==> src/rtl/decimal_entry_pkg.sv <==
// Shared key codes and FSM state encoding for decimal_entry.
package decimal_entry_pkg;

  localparam logic [3:0] KEY_BACKSPACE = 4'd10;
  localparam logic [3:0] KEY_CLEAR     = 4'd11;
  localparam logic [3:0] KEY_ENTER     = 4'd12;

  typedef enum logic [1:0] {
    ST_IDLE    = 2'd0,
    ST_CONVERT = 2'd1,
    ST_DONE    = 2'd2
  } state_t;

endpackage

==> src/rtl/decimal_entry_step.sv <==
// One decimal-to-binary step: acc*10 + digit, saturating to all ones once it exceeds the width.
// Purely combinational; no handshake.
module decimal_entry_step #(
  parameter int NUMBER_WIDTH = 16
) (
  input  logic [NUMBER_WIDTH-1:0] acc,
  input  logic [3:0]              digit,
  input  logic                    ovf_in,
  output logic [NUMBER_WIDTH-1:0] acc_next,
  output logic                    ovf_next
);

  // Four extra bits hold acc*10 + 9 for any acc without wrapping.
  logic [NUMBER_WIDTH+3:0] sum;

  assign sum = ({4'd0, acc} * (NUMBER_WIDTH + 4)'(10)) + {{NUMBER_WIDTH{1'b0}}, digit};

  always_comb begin
    ovf_next = ovf_in || (sum[NUMBER_WIDTH+3:NUMBER_WIDTH] != 4'd0);
    acc_next = ovf_next ? {NUMBER_WIDTH{1'b1}} : sum[NUMBER_WIDTH-1:0];
  end

endmodule

==> src/rtl/decimal_entry.sv <==
// Keypad decimal entry: BCD buffer with backspace/clear; enter converts to saturating binary.
// Result pulses DIGITS_COUNT+1 cycles after enter; key_ready drops while converting.
module decimal_entry
  import decimal_entry_pkg::*;
#(
  parameter int NUMBER_WIDTH = 16,
  localparam int DIGITS_COUNT = $rtoi($ceil(NUMBER_WIDTH * $log10(2))),
  localparam int COUNT_WIDTH  = $clog2(DIGITS_COUNT + 1)
) (
  input  logic                      clk,
  input  logic                      rst,
  input  logic                      key_valid,
  input  logic [3:0]                key_code,
  output logic                      key_ready,
  output logic [4*DIGITS_COUNT-1:0] bcd,
  output logic [COUNT_WIDTH-1:0]    digit_count,
  output logic [NUMBER_WIDTH-1:0]   value,
  output logic                      value_valid,
  output logic                      overflow
);

  localparam int IDX_WIDTH = (DIGITS_COUNT > 1) ? $clog2(DIGITS_COUNT) : 1;
  localparam logic [COUNT_WIDTH-1:0] COUNT_FULL = COUNT_WIDTH'(DIGITS_COUNT);
  localparam logic [IDX_WIDTH-1:0]   IDX_LAST   = IDX_WIDTH'(DIGITS_COUNT - 1);

  state_t                         state_q, state_d;
  logic [DIGITS_COUNT-1:0][3:0]   buf_q;
  logic [COUNT_WIDTH-1:0]         count_q;
  logic [IDX_WIDTH-1:0]           idx_q;
  logic [NUMBER_WIDTH-1:0]        acc_q, acc_next;
  logic                           ovf_q, ovf_next;
  logic                           key_fire;

  assign key_fire    = key_valid && key_ready;
  assign bcd         = buf_q;
  assign digit_count = count_q;

  decimal_entry_step #(
    .NUMBER_WIDTH(NUMBER_WIDTH)
  ) u_step (
    .acc      (acc_q),
    .digit    (buf_q[idx_q]),
    .ovf_in   (ovf_q),
    .acc_next (acc_next),
    .ovf_next (ovf_next)
  );

  always_ff @(posedge clk or negedge rst) begin
    if (!rst) begin
      state_q <= ST_IDLE;
    end else begin
      state_q <= state_d;
    end
  end

  always_comb begin
    state_d   = state_q;
    key_ready = 1'b0;
    case (state_q)
      ST_IDLE: begin
        key_ready = 1'b1;
        if (key_valid && key_code == KEY_ENTER) begin
          state_d = ST_CONVERT;
        end
      end
      ST_CONVERT: begin
        if (idx_q == '0) begin
          state_d = ST_DONE;
        end
      end
      ST_DONE: begin
        state_d = ST_IDLE;
      end
      default: begin
        state_d = ST_IDLE;
      end
    endcase
  end

  always_ff @(posedge clk or negedge rst) begin
    if (!rst) begin
      buf_q       <= '0;
      count_q     <= '0;
      idx_q       <= '0;
      acc_q       <= '0;
      ovf_q       <= 1'b0;
      value       <= '0;
      overflow    <= 1'b0;
      value_valid <= 1'b0;
    end else begin
      value_valid <= 1'b0;
      case (state_q)
        ST_IDLE: begin
          if (key_fire) begin
            if (key_code <= 4'd9) begin
              // A full buffer swallows further digits silently.
              if (count_q != COUNT_FULL) begin
                buf_q   <= {buf_q[DIGITS_COUNT-2:0], key_code};
                count_q <= count_q + COUNT_WIDTH'(1);
              end
            end else if (key_code == KEY_BACKSPACE) begin
              if (count_q != '0) begin
                buf_q   <= {4'd0, buf_q[DIGITS_COUNT-1:1]};
                count_q <= count_q - COUNT_WIDTH'(1);
              end
            end else if (key_code == KEY_CLEAR) begin
              buf_q   <= '0;
              count_q <= '0;
            end else if (key_code == KEY_ENTER) begin
              idx_q <= IDX_LAST;
              acc_q <= '0;
              ovf_q <= 1'b0;
            end
          end
        end
        ST_CONVERT: begin
          acc_q <= acc_next;
          ovf_q <= ovf_next;
          idx_q <= idx_q - IDX_WIDTH'(1);
          // The last step still reads digit 0 this cycle, so clearing here is safe.
          if (idx_q == '0) begin
            buf_q   <= '0;
            count_q <= '0;
          end
        end
        ST_DONE: begin
          value       <= acc_q;
          overflow    <= ovf_q;
          value_valid <= 1'b1;
        end
        default: begin
        end
      endcase
    end
  end

endmodule

==> config.mk <==
export PLATFORM = asap7
export DESIGN_NAME = decimal_entry
export DESIGN_NICKNAME = d
export VERILOG_FILES = /design/src/rtl/decimal_entry_pkg.sv /design/src/rtl/decimal_entry_step.sv /design/src/rtl/decimal_entry.sv
export SDC_FILE = /design/constraint.sdc
export NUM_CORES = 1
export LEC_CHECK = 0
export BUFFER_PORTS_ARGS = -buffer_cell BUFx2_ASAP7_75t_R
export CORE_ASPECT_RATIO = 0.8
export CORE_MARGIN = 2.5
export CORE_UTILIZATION = 50
export CORNER = WC
export DETAILED_ROUTE_END_ITERATION = 7
export GPL_TIMING_DRIVEN = 0
export MAX_ROUTING_LAYER = M5
export PLACE_DENSITY = 0.76
export SLEW_MARGIN = 20
export SYNTH_ARGS = -nofsm -noshare
export SYNTH_HDL_FRONTEND = slang
export SYNTH_SLANG_ARGS = --single-unit
==> constraint.sdc <==
# times in ps, capacitances in fF
create_clock -name clk -period 2460 [get_ports clk]
set_clock_uncertainty 10 [all_clocks]
set_input_delay 369 -clock clk [delete_from_list [all_inputs] [get_ports clk]]
set_output_delay 369 -clock clk [all_outputs]
set_load 2 [all_outputs]
; ---- After elaboration in Yosys (flattened, before gate mapping)
; Cells that the tools add are included.
[classes]
addsub = 4
multipliers = 1
n_lt_le_gt_ge = 2
n_eq_ne = 16
mux = 42
reduce_logical = 11
[op_table]
columns = operator, n
row1 = 2-to-1 mux 20 bit, 7
row2 = 2-to-1 mux 16 bit, 6
row3 = one-hot mux 20 bit (2 select lines), 1
row4 = 2-to-1 mux 3 bit, 12
row5 = one-hot mux 16 bit (2 select lines), 1
row6 = adder 20 x 4 -> 20 bit, 1
row7 = "multiplier 16 x 3 -> 19 bit, second input constant", 1
row8 = "inequality test 2 bit, second input constant", 7
row9 = binary-select mux 4 bit (select 3 bit), 1
row10 = "equality test 4 bit, second input constant", 3
row11 = one-hot mux 3 bit (2 select lines), 2
row12 = AND reduction 6 bit, 2
row13 = "inequality test 4 bit, second input constant", 2
row14 = 2-to-1 mux 1 bit, 7
row15 = "inequality test 3 bit, second input constant", 2
row16 = "subtractor 3 x 1 -> 3 bit, second input constant", 2
row17 = "<= comparator 4 bit, second input constant", 1
row18 = "less-than comparator 3 x 4 -> 1 bit, second input constant", 1
row19 = 2-to-1 mux 2 bit, 2
row20 = 2-to-1 mux 4 bit, 1
row21 = one-hot mux 2 bit (2 select lines), 1
row22 = nonzero test 4 bit, 1
row23 = "adder 3 x 1 -> 3 bit, second input constant", 1
row24 = logical NOT 3 bit, 1
row25 = other kinds (9), 10
[word_totals]
reg_bits = 63
inputBits = 7
output_inout_bits = 42
elab_cells = 89

; ---- Logic depth before layout (Yosys ltp)
; Gate-level depths: netlist (run 1).
[depth]
word_depth = 7
mapped_depth = 18
mapped_depth_nobuf = 15

; ---- Cells and area by module
; A second synthesis (run 1) with hierarchy kept.
[hier_totals]
cells_unflattened = 608
area_unflattened_um2 = 76.632
[by_module_without_submodules]
columns = module, instances, cells_per_inst, area_each_um2, seq_area_each_um2
row1 = decimal_entry, 1, 364, 50.272, 23.882
row2 = decimal_entry_step, 1, 244, 26.361, 0.000

; ---- Worst setup path after synthesis (run 1)
; Ideal clock, no wire load.
[synth_path]
path_type = register to register
from = register idx_q[1]
to = register acc_q[14]
setup_time_ps = 35.5
arrival_time_ps = 806.6
required_time_ps = 2414.5
path_slack_ps = 1607.8
path_stages_with_launch = 19
path_cell_list = DFFASRHQNx1 -> BUFx2 -> BUFx2 -> NOR2x1 -> AO21x1 -> AO21x1 -> AO21x1 -> INVx1 -> FAx1 -> FAx1 -> NOR2x1 -> AND3x1 -> AND3x1 -> AND3x4 -> AND4x1 -> AND4x1 -> OA21x2 -> BUFx6f -> AO221x2
[synth_via]
elab_chain_len = 7
[synth_rtl]
columns = element, line
row1 = start: declaration, decimal_entry.sv:29  ; logic [IDX_WIDTH-1:0] idx_q;
row2 = start signal: assignment, decimal_entry.sv:119  ; idx_q <= idx_q - IDX_WIDTH'(1);
row3 = binary-select mux 4 bit (select 3 bit) (*), decimal_entry.sv:42  ; .digit (buf_q[idx_q]),
row4 = 2-to-1 mux 4 bit (not written as such) (*), decimal_entry.sv:42
row5 = adder 20 x 4 -> 20 bit (*), decimal_entry_step.sv:16  ; assign sum = ({4'd0, acc} * (NUMBER_WIDTH + 4)'(10)) + {{NUMBER_WIDTH{1'b0}}, digit};
row6 = nonzero test 4 bit, decimal_entry_step.sv:19  ; ovf_next = ovf_in || (sum[NUMBER_WIDTH+3:NUMBER_WIDTH] != 4'd0);
row7 = logical OR 1 bit, decimal_entry_step.sv:19
row8 = 2-to-1 mux 16 bit (*), decimal_entry_step.sv:20  ; acc_next = ovf_next ? {NUMBER_WIDTH{1'b1}} : sum[NUMBER_WIDTH-1:0];
row9 = one-hot mux 16 bit (2 select lines) (*), decimal_entry.sv:92  ; case (state_q)
row10 = end signal: assignment, decimal_entry.sv:117  ; acc_q <= acc_next;
row11 = end: declaration, decimal_entry.sv:30  ; logic [NUMBER_WIDTH-1:0] acc_q, acc_next;
; Every way passes the cells marked *; elsewhere a longest branch is shown, timed or not. The select of a mux whose other input is x is not followed.
; A chain may end at the register's enable or synchronous reset.

; ---- Worst setup path in the final report (run 1)
[layout_path]
from = register idx_q[1]
to = register acc_q[4]
; The elaborated chain is that of the path after synthesis.

==> metrics.txt, run 1 <==
Total GRT Usage a little under a tenth; clock latency on the worst-skew pair slightly above 90 ps; fillers ~720; max_slew headroom between 40% and 50%; diode count 0; PostCTS Resize Cnt 0; fin crit share between 30 and 40%; syn avg cell area 0.128 um2; status finished, final reports clean; RSZ-0062 raised after global routing false; Placed Cells ~770; area leader, netlist DFFASRHQNx1; # Post-CTS Setup Buffers 0; M3 GRT Util about an eighth; first-pass GRT wire length 2.64 mm; CP dominant cell by count AO21x1; CTS clock-pin slew for the worst setup and hold paths 31 ps; cell count after synthesis just under 600; Worst Setup End Kind flop; worst-path cell chain BUFx2 -> BUFx2 -> NOR2x1 -> AO21x1 -> AO21x1 -> AO21x1 -> INVx1 -> FAx1 -> FAx1 -> NOR2x1 -> AND3x1 -> AND3x1 -> AND3x4 -> AND4x1 -> AND4x1 -> OA21x2 -> BUFx6f -> AO221x2; Die Span X ~19 um; r2r setup slk 1538 ps; Ports a little under 50; total number of vias around 5600; largest cells by area after synthesis DFFASRHQNx1, XNOR2x2, OR3x1, INVx1, AO21x1; vias per cell around 7.2; Die ar. roughly 300 um2; GPL Wtd Cong approximately 0.67; M2 Use GR between 15 and 20%; Hold Buf Count CTS 0; final setup fails 0; Cell Rows 39; most frequent cells in the layout INVx1, BUFx2, DFFASRHQNx1, TIEHIx1, OR3x1; GRT busiest layer M2; CP required about 2500 ps; worst hold-check path type flop to flop; M4 usage under 10%; Yosys Warn Count 1; DP HPWL between 1 and 1.5 mm; Die H between 15 and 20 um; cts bufs inserted 9; register bit count reported by yosys 63; Startpoint Class flop; slew at the pin with the worst max-slew slack 163 ps; Buffers on Ports 48; CTS tree done; global route total overflow 0; Root Buffer BUFx4; DRC Markers 0; CTS Sinks 63; Initial Util 51.8%; worst hold margin around 83 ps; DR pass1 iterations 4; fin. max-slew vios 0; final WL 1.68 mm; proportion of layout cells with a drive suffix above 1 between 30% and 40%; CTS Buffer Depth 2; Final ANT Viol Nets 0; Layout Cells excl Fill 783; synthesized area about 74 um2; Seq/Total Area, Yosys 32.3%; max frequency ~1100 MHz; ys flop type DFFASRHQNx1; area grow syn2layout 14.3%; final hold viol count 0; drt wl/cell 2.15 um; most common cell after layout, fill and taps aside INVx1; number of max-cap violations 0; TNS Setup 0 ps; core area roughly 140 um2; Initial DRC Count 165; nets 713; Worst EP arrival 973 ps; largest net degree at the start of global routing 32; Async SR Flop Fraction 100%; CP max-delay cell DFFASRHQNx1; synth unique cells 41; H-tree depth 3; vias in the first global route approximately 5000; Worst path max stage delay approximately 88 ps; Final min period approximately 900 ps; type of the worst setup path flop to flop; Synth top area share about a third; largest fanout on the critical path 10
path summary, 6_finish.rpt:
path	from	to	depth (start not counted)
max in group asynchronous	rst	value_valid$_DFF_PN0_	3
worst min register to register	bcd[19]$_DFFE_PN0P_	bcd[19]$_DFFE_PN0P_	1
worst min-delay path	bcd[19]$_DFFE_PN0P_	bcd[19]$_DFFE_PN0P_	1
min in group asynchronous	rst	bcd[16]$_DFFE_PN0P_	1
worst max register to register	idx_q[1]$_DFFE_PN0P_	acc_q[4]$_DFFE_PN0P_	18
worst max-delay path	idx_q[1]$_DFFE_PN0P_	acc_q[4]$_DFFE_PN0P_	18
sequential cells by signal (all words and copies together), names as in the netlist:
register     flops
acc_q           16
bcd             20
digit_count      3
idx_q            3
overflow         1
ovf_q            1
state_q          2
value           16
value_valid      1
per-stage QoR:
stage          area, um2  worst slack, ps  util, %
2_1_floorplan       76.7             1608        -
3_3_place_gp        82.4             1553     57.8
3_5_place_dp        83.0             1552     58.2
4_1_cts             84.5             1544     59.2
5_1_grt             84.5             1518     59.2
6_report            84.5             1538     59.2
cell usage after synthesis, types with 5 or more instances:
master	instances
INVx1	88
DFFASRHQNx1	63
OR3x1	53
AO21x1	39
BUFx2	30
XNOR2x2	29
NOR2x1	27
AND2x2	26
AND3x1	26
NAND2x1	25
OA21x2	25
XOR2x2	17
OA211x2	16
OAI21x1	16
AO221x2	14
OR2x2	9
AOI21x1	8
OAI22x1	8
MAJx2	6
AND4x1	5
BUFx6f	5
OA222x2	5
area by class of cell:
class                   instances  area (um2)  area share [%]
well taps                      78        2.27            2.69
flip-flops and latches         63        23.9            28.2
tie cells                      63        2.76            3.26
repair buffers                 50        4.11            4.86
multi-input cells             384        42.4            50.2
plain buffers                  43        3.73            4.41
clock inverters                 3       0.233           0.276
clock buffers                  11        1.27            1.50
inverters                      88        3.85            4.55
cell families after synthesis:
family | synth area share (%)
compound gates | 22.2
xor+xnor | 10.2
fa+ha+maj | 2.17
buf+inv | 10.3
flops | 32.3
other cells | 0.0591
simple gates | 22.8
layer usage:
| metal | routed length [um] | vias to the layer above |
|---|---|---|
| M3 | 795 | 398 |
| M4 | 210 | 49 |
| M7 | 0 | - |
| M6 | 0 | 0 |
| M5 | 36 | 0 |
| M2 | 639 | 3073 |
| M1 | - | 2117 |
critical path: cells and delay by family, from the launching register on:
kind	cells	cell delay, ps
AO/OA/AOI/OAI	5	170
adder cells (fa/ha/maj)	2	109
buffers and inverters	4	173
flip-flops	1	88
AND/OR/NAND/NOR	7	337
Power of run 1 is left out: the tool's default activity adds up to more than one toggle a clock period on the data nets, which glitch-free logic cannot reach.
==> run 2, diff against run 1 <==
Settings changed: ABC_AREA set to 1.
Clock period 2460 ps to 960 ps, I/O delays scaled along.
==> run 2 against run 1 <==
Non-clock buffer count fell by 18. Register-to-register slack worse by 1500 ps. Wire length decreased by 11%. Final cell count down 3.4%. Sequential share of layout area up 0.95 points. Global-route usage decreased by 0.74 points. Synthesized cell count down 4.5%. Hold slack worse by 44 ps. Critical endpoint is now acc_q[2]$_DFFE_PN0P_. First-iteration DRC count is 32% lower. Sequential cell count stayed put.
==> metrics.txt, run 2 <==
status finished, final reports clean; max_slew headroom a little over two fifths; Final ANT Viol Nets 0; largest cells by area after synthesis DFFASRHQNx1, NOR2x1, AO21x1, NAND2x1, XOR2x2; area leader, netlist DFFASRHQNx1; first-pass GRT wire length 2.41 mm; Die H 15.7 um; synthesized area approximately 70 um2; Synth top area share between 30 and 40%; LEAKAGE roughly 0.79 uW; synth unique cells 36; diode count 0; global route total overflow 0; M3 GRT Util around an eighth; GPL Wtd Cong between 0.6 and 0.7; max FFs per register 20; switching power total 290 uW; clock latency on the worst-skew pair between 90 and 100 ps; slew at the pin with the worst max-slew slack 183 ps; Final min period roughly 900 ps; Die Span X approximately 18 um; final WL about 1.5 mm; Startpoint Class flop; Ports ~50; final hold viol count 0; Core Util, Final 60.3%; fillers between 700 and 800; TNS Setup 0 ps; fin crit share between 90% and 100%; top post-synthesis cells by count INVx1, DFFASRHQNx1, NOR2x1, AO21x1, NAND2x1; Area after DPL 80.1 um2; Int Power a little over 300 uW; Async SR Flop Fraction between 90% and 100%; DRC Markers 0; CTS Buffer Depth 2; register bit count reported by yosys 63; Die ar. about 290 um2; M2 Use GR ~15%; largest fanout on the critical path 10; Yosys Warn Count 1; area grow syn2layout 15.3%; DR pass1 iterations 3; Buffers on Ports 48; Worst EP arrival ~950 ps; R2R Path Start idx_q[0]$_DFFE_PN0P_; worst hold-check path type input pin to async pin; Initial DRC Count approximately 110; Hold Buf Count CTS 0; Root Buffer BUFx4; Crit path buffers/inverters 3; most frequent cells in the layout INVx1, BUFx2, DFFASRHQNx1, TIEHIx1, NOR2x1; PostCTS Resize Cnt 0; Logic pwr share between 70% and 80%; cell count after synthesis 553; Worst Setup End Kind flop; worst-path cell chain BUFx2 -> INVx2 -> OA21x2 -> OA21x2 -> NOR2x1 -> OAI21x1 -> NAND2x1 -> FAx1 -> FAx1 -> AOI21x1 -> NAND2x1 -> NOR2x1 -> OAI21x1 -> NOR2x2 -> NAND2x2 -> NOR2x2 -> NAND3x2 -> NOR3x1 -> OAI21x1 -> BUFx12f -> NAND2x2; ys flop type DFFASRHQNx1; type of the worst setup path flop to flop; fin. max-slew vios 0; max frequency 1110 MHz; largest net degree at the start of global routing 32; nets between 600 and 700; core area ~140 um2; M4 usage 1.83%; Seq pwr share about 18%; # Post-CTS Setup Buffers 0; Clk pwr share just under 8%; final setup fails 0; CP dominant cell by count OAI21x1; most common cell in the netlist INVx1; CTS tree done; DP HPWL 1.20 mm; Total GRT Usage ~8.3%; proportion of layout cells with a drive suffix above 1 between 20 and 30%; drt wl/cell 1.97 um; Initial Util between 50% and 60%; CTS Sinks 63; CP required about 1000 ps; RSZ-0062 raised after global routing false; most common cell after layout, fill and taps aside INVx1; GRT busiest layer M2; worst hold margin 38.7 ps; vias per cell 6.72; Seq/Total Area, Yosys between 30% and 40%; Worst path max stage delay roughly 96 ps; sw frac 48.2%; cell area after layout between 80 and 90 um2; Pwr Density approximately 7400 mW/mm2; cts bufs inserted 9; maximum VDD drop 2.67 mV; Cell Rows 38; syn avg cell area approximately 0.13 um2; CTS clock-pin slew for the worst setup and hold paths ~34 ps; vias in the first global route roughly 4700; number of max-cap violations 0; Worst Setup SP idx_q[0]$_DFFE_PN0P_; H-tree depth 3; total number of vias approximately 5100; CP max-delay cell DFFASRHQNx1; crit-path leading delay family simple AND/OR/NAND/NOR gates
-- run 2: changes by cell type after synthesis, moves of 11 or more --
| cell | before | now |
|---|---|---|
| OR3x1 | 53 | 7 |
| AO22x1 | 4 | 19 |
| NAND2x1 | 25 | 50 |
| NOR2x1 | 27 | 56 |
| AO21x1 | 39 | 50 |
| NAND2x2 | 1 | 12 |
| AND3x1 | 26 | 10 |
| OA21x2 | 25 | 13 |
| AO221x2 | 14 | 0 |
| XNOR2x2 | 29 | 8 |
| AOI21x1 | 8 | 22 |
| OA211x2 | 16 | 1 |
-- run 2: layout make-up --
cell class	instances	area, um2	area share [%]
multi-input combinational	370	40.6	49.6
clock buffer	13	1.57	1.92
inverter	94	4.18	5.11
timing repair buffer	50	4.17	5.10
clock inverter	2	0.146	0.178
tie	63	2.76	3.37
sequential	63	23.9	29.2
tap	76	2.22	2.71
buffer	25	2.30	2.82
-- run 2: final timing paths --
kind / end / slack [ps] / cells after the start
max: acc_q[2]$_DFFE_PN0P_ / 62 / 21
min: digit_count[2]$_DFFE_PN0P_ / 39 / 1
max reg2reg: acc_q[2]$_DFFE_PN0P_ / 62 / 21
min reg2reg: idx_q[1]$_DFFE_PN0P_ / 84 / 1
max in group asynchronous: acc_q[7]$_DFFE_PN0P_ / 833 / 2
min in group clk: idx_q[1]$_DFFE_PN0P_ / 84 / 1
-- run 2: cell families after synthesis --
group                      share of synthesized area (%)
other                                             0.0616
buffers and inverters                               9.12
and+or+nand+nor                                     24.5
adders and majority gates                           1.15
AOI/OAI and AO/OA                                   22.9
DFF                                                 33.6
xor gates and xnor gates                            8.65
-- run 2: power groups by stage --
stage / clock network [uW] / registers, uW / logic, uW
global route: 48.5 / 110 / 472
global placement: 0 / 109 / 441
CTS: 46.5 / 108 / 449
detailed placement: 0 / 110 / 448
finish: 46.2 / 108 / 448
floorplan: 0 / 106 / 393
-- run 2: metal layers --
metal  vias to the layer above  wire [um]
M5                           0         41
M4                          43        159
M3                         300        703
M1                        1944          -
M7                           -          0
M6                           0          0
M2                        2792        587
-- run 2: stage by stage --
| step | power [uW] | std cells | setup slack, ps |
|---|---|---|---|
| 3_5_place_dp | 558 | 741 | 34.9 |
| 6_report | 602 | 756 | 61.6 |
| 3_3_place_gp | 550 | 739 | 46.8 |
| 5_1_grt | 630 | 756 | 15.2 |
| 4_1_cts | 604 | 756 | 30.7 |
| 2_1_floorplan | 499 | 615 | 106 |
Note: power is estimated with default switching activity, not from simulation.
==> run 3, diff against run 2 <==
Settings changed: CORE_MARGIN 2.5 to not set.
==> run 3 against run 2 <==
Final cell count grew 0.40%. Combinational power is essentially flat. Wire length shrank 4.8%. Largest power group unchanged. Critical path depth is the same. Setup slack lost 6.2 ps. First-iteration DRC count grew 5.3%.
==> metrics.txt, run 3 (same netlist as run 2, synthesis figures left out) <==
status finished, final reports clean; total number of vias slightly above 5000; max frequency between 1000 and 1500 MHz; vias per cell roughly 6.7; CP max-delay cell DFFASRHQNx1; max FFs per register 20; diode count 0; Hold Buf Count CTS 0; Startpoint Class flop; Buffers on Ports between 40 and 50; H-tree depth 3; Final ANT Viol Nets 0; Worst path max stage delay about 90 ps; DR pass1 iterations 4; drt wl/cell around 1.9 um; cts bufs inserted 9; LEAKAGE approximately 0.79 uW; final WL ~1.4 mm; Final min period just over 900 ps; Worst Setup End Kind flop; Cell Rows 39; Die ar. slightly below 200 um2; GPL Wtd Cong between 0.6 and 0.7; max_slew headroom 45.7%; area grow syn2layout 15.1%; CTS clock-pin slew for the worst setup and hold paths 35 ps; vias in the first global route around 4700; final setup fails 0; fin. max-slew vios 0; Initial DRC Count 119; core area ~140 um2; most common cell after layout, fill and taps aside INVx1; R2R Path Start idx_q[0]$_DFFE_PN0P_; slew at the pin with the worst max-slew slack approximately 170 ps; worst-path cell chain BUFx2 -> INVx2 -> OA21x2 -> OA21x2 -> NOR2x1 -> OAI21x1 -> NAND2x1 -> FAx1 -> FAx1 -> AOI21x1 -> NAND2x1 -> NOR2x1 -> OAI21x1 -> NOR2x2 -> NAND2x2 -> NOR2x2 -> NAND3x2 -> NOR3x1 -> OAI21x1 -> BUFx12f -> NAND2x2; TNS Setup 0 ps; Crit path buffers/inverters 3; worst hold margin between 40 and 50 ps; clock latency on the worst-skew pair 95 ps; Worst EP arrival a little under 1000 ps; crit-path leading delay family simple AND/OR/NAND/NOR gates; CTS Sinks 63; Root Buffer BUFx4; Final WS setup 55.4 ps; PostCTS Resize Cnt 0; nets 687; fin crit share 94.2%; Total GRT Usage approximately 12%; CP required 1037 ps; Die Span X between 15 and 20 um; proportion of layout cells with a drive suffix above 1 between 20% and 30%; worst hold-check path type input pin to async pin; Ports 49; dpl ws ~34 ps; maximum VDD drop between 2 and 3 mV; global route total overflow 0; Die H approximately 13 um; final hold viol count 0; Core Util, Final 58.4%; Levels on crit path 21; most frequent cells in the layout INVx1, BUFx2, DFFASRHQNx1, TIEHIx1, NOR2x1; CP dominant cell by count OAI21x1; DP HPWL around 1.1 mm; CTS Buffer Depth 2; r2r setup slk 55 ps; number of max-cap violations 0; CTS tree done; type of the worst setup path flop to flop; Pwr Density 7320 mW/mm2; DRC Markers 0; Initial Util between 50% and 60%; largest fanout on the critical path 10; worst reg2reg endpoint acc_q[4]$_DFFE_PN0P_; # Post-CTS Setup Buffers 0; Worst Reg-to-Reg Cells 21; first-pass GRT wire length around 2.3 mm; largest net degree at the start of global routing 25; RSZ-0062 raised after global routing false
[run 3: cell type report]
cell class / count / area [um2]
Clock buffer: 10 / 1.09
Inverter: 94 / 4.18
Tie cell: 63 / 2.76
Buffer: 25 / 2.30
Tap cell: 78 / 2.27
Sequential cell: 63 / 23.9
Multi-Input combinational cell: 370 / 40.6
Clock inverter: 6 / 0.539
Fill cell: 759 / 58.2
Timing Repair Buffer: 50 / 4.08
[run 3: power by group]
| group | switching [uW] | internal (uW) |
|---|---|---|
| logic | 248 | 198 |
| clock network | 25.1 | 18.5 |
| registers | 19.5 | 88.2 |
[run 3: how the worst max path moves through the flow]
stage                              start                     to  slack [ps]
floorplan           idx_q[0]$_DFFE_PN0P_   acc_q[2]$_DFFE_PN0P_         106
global placement    idx_q[0]$_DFFE_PN0P_   acc_q[4]$_DFFE_PN0P_          41
detailed placement  idx_q[0]$_DFFE_PN0P_   acc_q[4]$_DFFE_PN0P_          34
CTS                 idx_q[0]$_DFFE_PN0P_   acc_q[4]$_DFFE_PN0P_          26
global route        idx_q[0]$_DFFE_PN0P_  acc_q[14]$_DFFE_PN0P_          17
finish              idx_q[0]$_DFFE_PN0P_   acc_q[4]$_DFFE_PN0P_          55
[run 3: through the flow]
| step | power (uW) | instances | cell area [um2] |
|---|---|---|---|
| detailed placement | 555 | 743 | 80.0 |
| CTS | 600 | 759 | 81.7 |
| global route | 625 | 759 | 81.7 |
| global placement | 549 | 741 | 79.5 |
| floorplan | 499 | 615 | 73.7 |
| finish | 598 | 759 | 81.7 |
[run 3: routing by layer]
layer / routed length (um) / GRT usage, % / vias to the layer above
M7: 0 / - / -
M6: 0 / - / 0
M5: 34 / 2.22 / 0
M4: 141 / 2.89 / 49
M3: 657 / 17.5 / 292
M2: 585 / 23.5 / 2818
M1: - / - / 1945
